[config.mk]
export PLATFORM = ihp-sg13g2
export DESIGN_NAME = barrel_shifter_pipe
export DESIGN_NICKNAME = d
export VERILOG_FILES = /design/src/rtl/barrel_shifter_pipe.sv
export SDC_FILE = /design/constraint.sdc
export NUM_CORES = 1
export LEC_CHECK = 0
export BUFFER_PORTS_ARGS = -buffer_cell sg13g2_buf_2
export CAP_MARGIN = 0
export CORE_AREA = 35 35 165 264
export DETAILED_ROUTE_END_ITERATION = 6
export DIE_AREA = 0 0 200 299
export PLACE_DENSITY = 0.62
export SYNTH_ARGS = -nofsm -noshare
export SYNTH_HDL_FRONTEND = slang
export SYNTH_SLANG_ARGS = --single-unit
[constraint.sdc]
create_clock -name CLK -period 1.65 [get_ports CLK]
set_input_delay 0.2475 -clock CLK [delete_from_list [all_inputs] [get_ports CLK]]
set_output_delay 0.2475 -clock CLK [all_outputs]
set_load 0.01 [all_outputs]
[src/rtl/barrel_shifter_pipe.sv]
// ============================================================================
//  Module      : barrel_shifter_pipe
//  Description : Pipelined valid/ready barrel shifter. Shifts or rotates a
//                WIDTH-bit operand, with the shift levels split across PIPE
//                register slices.
//  Revision    : 1.0 - initial release
// ============================================================================
`default_nettype none

module barrel_shifter_pipe #(
    parameter int WIDTH = 32,
    parameter int PIPE  = 2
) (
    input  logic                     CLK,
    input  logic                     RST,
    input  logic                     IV,
    output logic                     IR,
    input  logic                     LR,
    input  logic                     LA,
    input  logic                     RO,
    input  logic [$clog2(WIDTH)-1:0] W,
    input  logic [WIDTH-1:0]         A,
    output logic                     OV,
    input  logic                     OR,
    output logic [WIDTH-1:0]         Y
);

    localparam int c_lvls = $clog2(WIDTH);

    logic [PIPE-1:0]   r_v;
    logic [PIPE-1:0]   w_ld;
    logic [PIPE-1:0]   w_vin;
    logic [WIDTH-1:0]  w_d_in   [PIPE+1];
    logic [c_lvls-1:0] w_amt_in [PIPE];
    logic              w_lr_in  [PIPE];
    logic              w_la_in  [PIPE];
    logic              w_ro_in  [PIPE];

    // One shift level by a constant distance k (1 .. WIDTH/2).
    function automatic logic [WIDTH-1:0] f_level(
        input logic [WIDTH-1:0] d,
        input int               k,
        input logic             lr,
        input logic             la,
        input logic             ro
    );
        logic [WIDTH-1:0] r;
        if (ro)
            r = lr ? ((d >> k) | (d << (WIDTH - k)))
                   : ((d << k) | (d >> (WIDTH - k)));
        else if (!lr)
            r = d << k;
        else if (la)
            r = $signed(d) >>> k;
        else
            r = d >> k;
        return r;
    endfunction

    assign w_d_in[0]   = A;
    assign w_amt_in[0] = W;
    assign w_lr_in[0]  = LR;
    assign w_la_in[0]  = LA;
    assign w_ro_in[0]  = RO;

    always_comb begin
        w_vin[0] = IV;
        for (int s = 1; s < PIPE; s++)
            w_vin[s] = r_v[s-1];
    end

    // A slice may load when empty or when whatever it holds leaves this cycle;
    // this reduces to ~v[s] | load[s+1], with OR standing in past the last slice.
    always_comb begin : p_ld
        logic w_down;
        w_down = OR;
        for (int s = PIPE - 1; s >= 0; s--) begin
            w_ld[s] = ~r_v[s] | w_down;
            w_down  = w_ld[s];
        end
    end

    always_ff @(posedge CLK) begin
        if (RST) begin
            r_v <= '0;
        end else begin
            for (int s = 0; s < PIPE; s++)
                if (w_ld[s])
                    r_v[s] <= w_vin[s];
        end
    end

    for (genvar s = 0; s < PIPE; s++) begin : g_slice
        localparam int c_lo = (s * c_lvls) / PIPE;
        localparam int c_hi = ((s + 1) * c_lvls) / PIPE;

        logic [WIDTH-1:0] w_d;
        logic [WIDTH-1:0] r_d;

        always_comb begin
            w_d = w_d_in[s];
            for (int i = 0; i < c_lvls; i++)
                if (i >= c_lo && i < c_hi && w_amt_in[s][i])
                    w_d = f_level(w_d, 1 << i, w_lr_in[s], w_la_in[s], w_ro_in[s]);
        end

        always_ff @(posedge CLK) begin
            if (w_ld[s] && w_vin[s])
                r_d <= w_d;
        end

        assign w_d_in[s+1] = r_d;

        // The final slice has no downstream level, so it keeps data only.
        if (s < PIPE - 1) begin : g_ctrl
            logic [c_lvls-1:0] r_amt;
            logic              r_lr;
            logic              r_la;
            logic              r_ro;

            always_ff @(posedge CLK) begin
                if (w_ld[s] && w_vin[s]) begin
                    r_amt <= w_amt_in[s];
                    r_lr  <= w_lr_in[s];
                    r_la  <= w_la_in[s];
                    r_ro  <= w_ro_in[s];
                end
            end

            assign w_amt_in[s+1] = r_amt;
            assign w_lr_in[s+1]  = r_lr;
            assign w_la_in[s+1]  = r_la;
            assign w_ro_in[s+1]  = r_ro;
        end
    end

    assign IR = w_ld[0];
    assign OV = r_v[PIPE-1];
    // Data slices are unreset; masking keeps stale data off Y while OV is low.
    assign Y  = w_d_in[PIPE] & {WIDTH{r_v[PIPE-1]}};

endmodule

`default_nettype wire

# Yosys cells after proc, flatten, opt, wreduce, memory -nomap -nowiden
# Index checks and enable logic that the tools add are counted.
# totals
regBits	74
in_bits	44
out_inout_bits	34
wordCells	48
# op_classes
mux	24
bitwise_logic	14
n_reduce_logical	2
# ops
cell	n
two-way mux 32 bit	24
AND 32 bit	1
OR 24 x 32 -> 32 bit	1
OR 28 x 32 -> 32 bit	1
OR 30 x 32 -> 32 bit	1
OR 31 x 32 -> 32 bit	1
OR 32 x 1 -> 32 bit	1
OR 32 x 16 -> 32 bit	1
OR 32 x 2 -> 32 bit	1
OR 32 x 4 -> 32 bit	1
OR 32 x 8 -> 32 bit	1
logical AND 1 bit	2
inverter 1 bit	2
OR 1 bit	2

# Depth between registers and ports, before layout
# Gate-level depths: netlist (run 1).
# depth
ltp_word	12
mapped_depth	9
depth_no_buf	5

# Worst setup path before layout (run 1)
# OpenSTA, ideal clock, no wires.
# synth_timing
path_type	register to register
start	register g_slice[0].r_d[31]
end	register g_slice[1].r_d[28]
setup_ps	134
arrival_ps	959
required_ps	1516
slack_ps	556
path_stages_with_launch	10
path_buffers	4
period_less_slack_ps	1094
cell_sequence	dfrbpq_1 > buf_16 > and2_2 > buf_8 > and2_2 > buf_8 > or2_1 > buf_8 > nor2_2 > nor4_2
# synth_between
elab_chain_len	12
# synth_rtl
element	line_no	text
start, declared	98	logic [WIDTH-1:0] r_d;
start signal, assigned	109	r_d <= w_d;
two-way mux 32 bit	53	else if (la)
two-way mux 32 bit	51	else if (!lr)
two-way mux 32 bit	48	if (ro)
two-way mux 32 bit (*)	103	if (i >= c_lo && i < c_hi && w_amt_in[s][i])
two-way mux 32 bit	53	
two-way mux 32 bit	51	
two-way mux 32 bit	48	
two-way mux 32 bit (*)	103	
two-way mux 32 bit	53	
two-way mux 32 bit	51	
two-way mux 32 bit	48	
two-way mux 32 bit (*)	103	
end signal, assigned	109	
end, declared	98	
# Mark *: on every way between the ends. The rest lies on a longest branch, timed or not.
# A chain may end at the register's enable or synchronous reset.

# Worst setup path after layout (run 1)
# layout_timing
start	register r_v[1]
end	output Y[16]
# layout_between
elab_chain_len	1
# layout_rtl
element	line_no	text
start, declared	30	logic [PIPE-1:0] r_v;
start signal, assigned by index	89	r_v[s] <= w_vin[s];
AND 32 bit	140	assign Y = w_d_in[PIPE] & {WIDTH{r_v[PIPE-1]}};
end, declared	25	output logic [WIDTH-1:0] Y
# No other way between the ends.

==> metrics.txt, run 1 <==
num tapcells=0; Die H=around 300 um; Mapped Cells=921; Power per Cell Area=462 nW/um^2; top sig layer=Metal5; H-tree depth=4; gr ovfl total=0; count leader, synth=mux2_1; register area share after synthesis=27.2%; vias in the first global route=a little under 7k; Core Util, Final=50.0%; total track usage=7.28%; Most common cell on crit path=buf_2; Slew Viols, Final=0; TritonCTS Buffers=17; slew margin rel.=85.0%; Distinct cells, synth=37; total negative slack=0 ns; Max Fclk=between 600 and 700 MHz; Reg clk slew, reported paths=0.03 ns; Least-Margin Pin Slew=between 0.3 and 0.4 ns; antenna violations before repair=0; DRC=0; failing checks=max-fanout violations; count of cells resized by post-cts repair=0; critical path startpoint category=flip-flop; share of layout cells above drive strength 1=between 10% and 20%; # setup viols final=0; crit path max-delay cell type=dfrbpq_1; post-route minimum period=1.43 ns; crit path kind=reg -> out; Worst EP arrival=1.18 ns; Root Driver=buf_8; Critical Path Fanout Max=8; Layout Nets=roughly 1.1k; clock sink total=72; largest net degree at the start of global routing=17; Worst path max stage delay=0.26 ns; Cells after DPL=1074; I/O pin cnt=78; postcts setup bufs=0; synthesized area=about 13000 sq um; Finished Layout Cells=about 1.1k; WL Metal2=15800 um; pins over their fanout limit=1; Die X=about 200 um; largest area contributor in the netlist=dfrbpq_1; Via density=6.72; #FFs+latches synth=72; Metal4 WL=between 3000 and 4000 um; syn avg cell area=14.1 sq um; status=complete, but fails checks; Filler Cell Count=1812; antenna viol nets, final=0; area growth from synthesis to layout=11.6%; synth top area cells=dfrbpq_1 27%, mux2_1 13%, a21oi_1 6.3%, o21ai_1 5.4%, a221oi_1 4.6%; Peak VDD IR=8.00 mV; Rows=59; Initial Util=between 40 and 50%; hold_buf cts=0; Clock Skew=0.0130 ns; Starting DRT DRC Count=692; Synth top cells by count=94 x mux2_1, 90 x a21oi_1, 77 x o21ai_1; Port Buffers=77; WP data required=1.40 ns; clock latency on the worst-skew pair=0.31 ns; hold violation total from the final report=0; die footprint=59800 sq um; gpl congestion=about 0.53; drt wl/cell=29.8 um; deepest clock path buffer count=2; TritonCTS clock tree=done; Max-Cap Viols=0; global-route wire length before repair=49000 um; worst hold path type=in -> reg; worst-path cell chain=buf_1, buf_2, buf_2, and2_1, buf_2; DRT Wirelength=32800 um; Tcrit/Tclk final=86.7%; Inserted Diodes=0; via count=roughly 7.4k; top cell type's share of synthesized area=27.2%; unrepaired setup endpoints after global routing=no; Yosys warnings=1; Setup crit end kind=output pin; drt first pass iters=5; DP HPWL=27100 um; CORE AREA=28900 sq um; ys flop type=dfrbpq_1; leakage power=0.965 uW; Metal3 Routed Length=13200 um
-- critical path, delay by kind of cell (launching register included) --
kind / cells / cell delay [ns]
buffers and inverters: 4 / 0.51
flip-flops: 1 / 0.26
AND/OR/NAND/NOR: 1 / 0.10
-- worst paths after layout --
kind	slack (ns)	cells after the start	endpoint	startpoint
min	0.06	2	r_v[1]$_SDFFE_PP0P_	RST
max	0.22	5	Y[16]	r_v[1]$_SDFFE_PP0P_
min reg2reg	0.30	2	g_slice[1].r_d[20]$_DFFE_PP_	g_slice[1].r_d[20]$_DFFE_PP_
max reg2reg	0.24	8	g_slice[1].r_d[16]$_DFFE_PP_	g_slice[0].g_ctrl.r_lr$_DFFE_PP_
-- routing by layer --
metal	GRT usage, %	vias up
Metal1	-	3600
Metal4	0.867	10
Metal3	10.4	412
Metal5	0	-
Metal2	18.8	3359
-- cells in the final DEF, fill, tap and decap left out --
master	synthesis	final
buf_8	23	6
nor2b_2	1	1
and4_1	1	1
buf_16	1	16
nand2_2	2	2
nor4_1	4	4
o21ai_1	77	77
a221oi_1	41	41
mux2_1	94	94
nor2b_1	46	46
a21oi_2	2	2
a22oi_1	37	37
nor2_2	6	6
tiehi	1	72
inv_1	29	37
nand4_1	3	3
mux4_1	10	10
inv_2	1	1
and2_2	2	2
nand3b_1	2	2
buf_1	37	98
buf_4	27	1
nand3_1	22	22
buf_2	27	93
nand2b_1	16	16
and2_1	58	58
nand2b_2	1	1
nor2_1	71	71
nor4_2	4	4
nor3_1	39	39
a21o_1	12	12
or3_1	1	1
nand2_1	54	54
dfrbpq_1	72	72
and3_1	4	4
or2_1	3	3
a21oi_1	90	90
-- registers in the layout, summed over array words and instances (netlist names) --
register / count
g_slice.g_ctrl.r_ro: 1
g_slice.r_d: 64
g_slice.g_ctrl.r_amt: 3
g_slice.g_ctrl.r_la: 1
r_v: 2
g_slice.g_ctrl.r_lr: 1
-- report_power, final --
group          internal (uW)  switching [uW]  total (uW)
Combinational            732             851        1580
Sequential              2760             257        3020
Clock                   1460             610        2080
-- kinds of logic after synthesis --
logic type,after synthesis,share of synthesized area [%]
and+or+nand+nor,340,23.0
other,1,0.0560
buffers and inverters,145,12.8
DFF,72,27.2
muxes,104,16.1
AOI/OAI and AO/OA,259,20.8
-- through the flow --
step	hold slack, ns	worst slack (ns)	power (uW)	cell area (sq um)
floorplan	0.278	0.556	4210	13500
global placement	0.298	0.281	4590	13700
detailed placement	0.297	0.263	4600	13700
CTS	0.0357	0.0658	6710	14500
global route	0.0335	0.0492	6990	14500
finish	0.0606	0.220	6680	14500
-- cell type report --
cell class              count  area (sq um)  share of cell area [%]
flip-flops and latches     72          3530                    24.4
multi-input cells         703          7760                    53.7
tie cells                  72           523                    3.61
clock buffers              17           749                    5.18
clock inverters             8          43.5                   0.301
repair buffers            197          1690                    11.7
inverters                  30           165                    1.14
Note: power is estimated with default switching activity, not from simulation.
==> run 2: changes to the inputs <==
- BUFFER_PORTS_ARGS: -buffer_cell sg13g2_buf_2 -> -buffer_cell sg13g2_buf_4
- PLACE_DENSITY: 0.62 -> not set
- RECOVER_POWER: not set -> 100
==> metrics.txt, run 2 (same netlist as run 1, synthesis figures left out) <==
status=complete, but fails checks; failing checks=max-fanout violations; Critical Path Fanout Max=8 (unchanged); DRC=0 (unchanged); sw frac=26.0% (+0.26 points); Tcrit/Tclk final=90.6% (+3.9 points); DP HPWL=27400 um (+1.1%); Peak VDD IR=23.6 mV (+190%); Root Driver=buf_8; Inserted Diodes=0 (unchanged); Reg power frac=45.1% (about the same); max reg flops=64 (unchanged); Pint=4950 uW (-0.11%); area growth from synthesis to layout=12.4%; Reg clk slew, reported paths=0.03 ns (about the same); DRT Wirelength=33100 um (+1.1%); Tot Pwr=6690 uW (+0.24%); count of cells resized by post-cts repair=0 (unchanged); Worst path max stage delay=0.27 ns (about the same); Initial Util=44.8% (unchanged); Rows=59 (unchanged); TritonCTS Buffers=17 (unchanged); Die X=200 um (unchanged); crit path max-delay cell type=a221oi_1; crit path kind=reg -> reg; Layout Nets=1142 (+0.44%); largest net degree at the start of global routing=17 (unchanged); via count=7377 (-0.054%); hold_buf cts=0 (unchanged); Metal4 WL=3920 um (+5.4%); critical path startpoint category=flip-flop; TritonCTS clock tree=done; Metal3 Routed Length=13100 um (-0.58%); leakage power=0.962 uW (-0.33%); antenna violations before repair=0 (unchanged); worst-path cell chain=buf_1, inv_1, buf_1, a21oi_1, a21oi_1, a221oi_1, a221oi_1; CORE AREA=28900 sq um (unchanged); commonest non-fill, non-tap cells in the layout=145 x buf_1, 94 x mux2_1, 90 x a21oi_1, 77 x o21ai_1; Port Buffers=77 (unchanged); Max-Cap Viols=0 (unchanged); worst hold path type=in -> reg; Max Fclk=669 MHz (-4.3%); clock latency on the worst-skew pair=0.30 ns (about the same); Switch Pwr=1740 uW (+1.3%); drt wl/cell=30.0 um (+0.65%); total track usage=7.38% (+0.099 points); H-tree depth=4 (unchanged); share of layout cells above drive strength 1=7.61% (-4.7 points); setup ws final=0.156 ns (-0.0643 ns); Die H=299 um (unchanged); drt first pass iters=4 (-1); pins over their fanout limit=1 (unchanged); num tapcells=0 (unchanged); WP data required=1.80 ns (+0.40 ns); hold violation total from the final report=0 (unchanged); Worst EP arrival=1.65 ns (+0.47 ns); pre-CTS setup slack=0.255 ns (-0.00799 ns); # setup viols final=0 (unchanged); most flop-heavy register=g_slice.r_d; postcts setup bufs=0 (unchanged); clock sink total=72 (unchanged); total negative slack=0 ns (unchanged); gpl congestion=0.521 (-0.86%); commonest non-fill, non-tap cell in the layout=buf_1; Top Registers=g_slice.r_d x64, g_slice.g_ctrl.r_amt x3, r_v x2; post-route minimum period=1.49 ns (+0.0643 ns); Starting DRT DRC Count=703 (+1.6%); die footprint=59800 sq um (unchanged); Clock Power Share=31.3% (+0.2 points); vias in the first global route=7180 (+3.3%); logic gate share of total power=23.6% (about the same); WL Metal2=16100 um (+1.8%); Clock Skew=0.00539 ns (-0.00756 ns); deepest clock path buffer count=2 (unchanged); Power per Cell Area=460 nW/um^2 (-0.44%); Slew Viols, Final=0 (unchanged); gr ovfl total=0 (unchanged); unrepaired setup endpoints after global routing=no; global-route wire length before repair=49600 um (+1.3%); Least-Margin Pin Slew=0.435 ns (+0.0581 ns); Via density=6.68 (-0.51%); slew margin rel.=82.7% (-2.3 points); Setup crit end kind=flip-flop; I/O pin cnt=78 (unchanged); Core Util, Final=50.4% (+0.35 points); antenna viol nets, final=0 (unchanged)
## run 2: worst paths after layout
check / start / end / slack [ns] / cells past startpoint
hold / removal: RST / r_v[0]$_SDFFE_PP0P_ / 0.07 / 2
setup / recovery: g_slice[0].g_ctrl.r_lr$_DFFE_PP_ / g_slice[1].r_d[22]$_DFFE_PP_ / 0.16 / 7
hold reg to reg: g_slice[1].r_d[10]$_DFFE_PP_ / g_slice[1].r_d[10]$_DFFE_PP_ / 0.30 / 2
setup reg to reg: g_slice[0].g_ctrl.r_lr$_DFFE_PP_ / g_slice[1].r_d[22]$_DFFE_PP_ / 0.16 / 7
## run 2: per-layer routing
metal   up-vias  GRT usage (%)  part of all wire (%)
Metal5        -              0                 0.088
Metal4       12           1.39                    12
Metal3      417           10.1                    40
Metal2     3338           19.1                    48
Metal1     3610              -                     -
## run 2: worst max-delay path, delay by kind of cell, from the launching register on
family	cells	cell delay, ns
flops	1	0.26
compound gates	4	0.66
buf+inv	3	0.44
## run 2: cell type report
class                           instances  area (sq um)
Clock buffer                           17           749
Clock inverter                          8          43.5
Fill cell                            1783         14300
Inverter                               30           163
Multi-Input combinational cell        703          7710
Sequential cell                        72          3530
Tie cell                               72           523
Timing Repair Buffer                  202          1840
## run 2: through the flow
step | hold slack [ns] | cells | instance area [sq um]
after floorplan | 0.278 | 992 | 13500
after global routing | 0.0401 | 1104 | 14600
after global placement | 0.294 | 1079 | 14100
final | 0.0717 | 1104 | 14600
after detailed placement | 0.296 | 1079 | 14100
after CTS | 0.0498 | 1104 | 14900
## run 2: power groups by stage
stage	clock [uW]	sequential (uW)	combinational [uW]
2_1_floorplan	0	2850	1350
3_3_place_gp	0	3030	1600
3_5_place_dp	0	3040	1610
4_1_cts	2120	3020	1620
5_1_grt	2200	3060	1740
6_report	2090	3020	1580
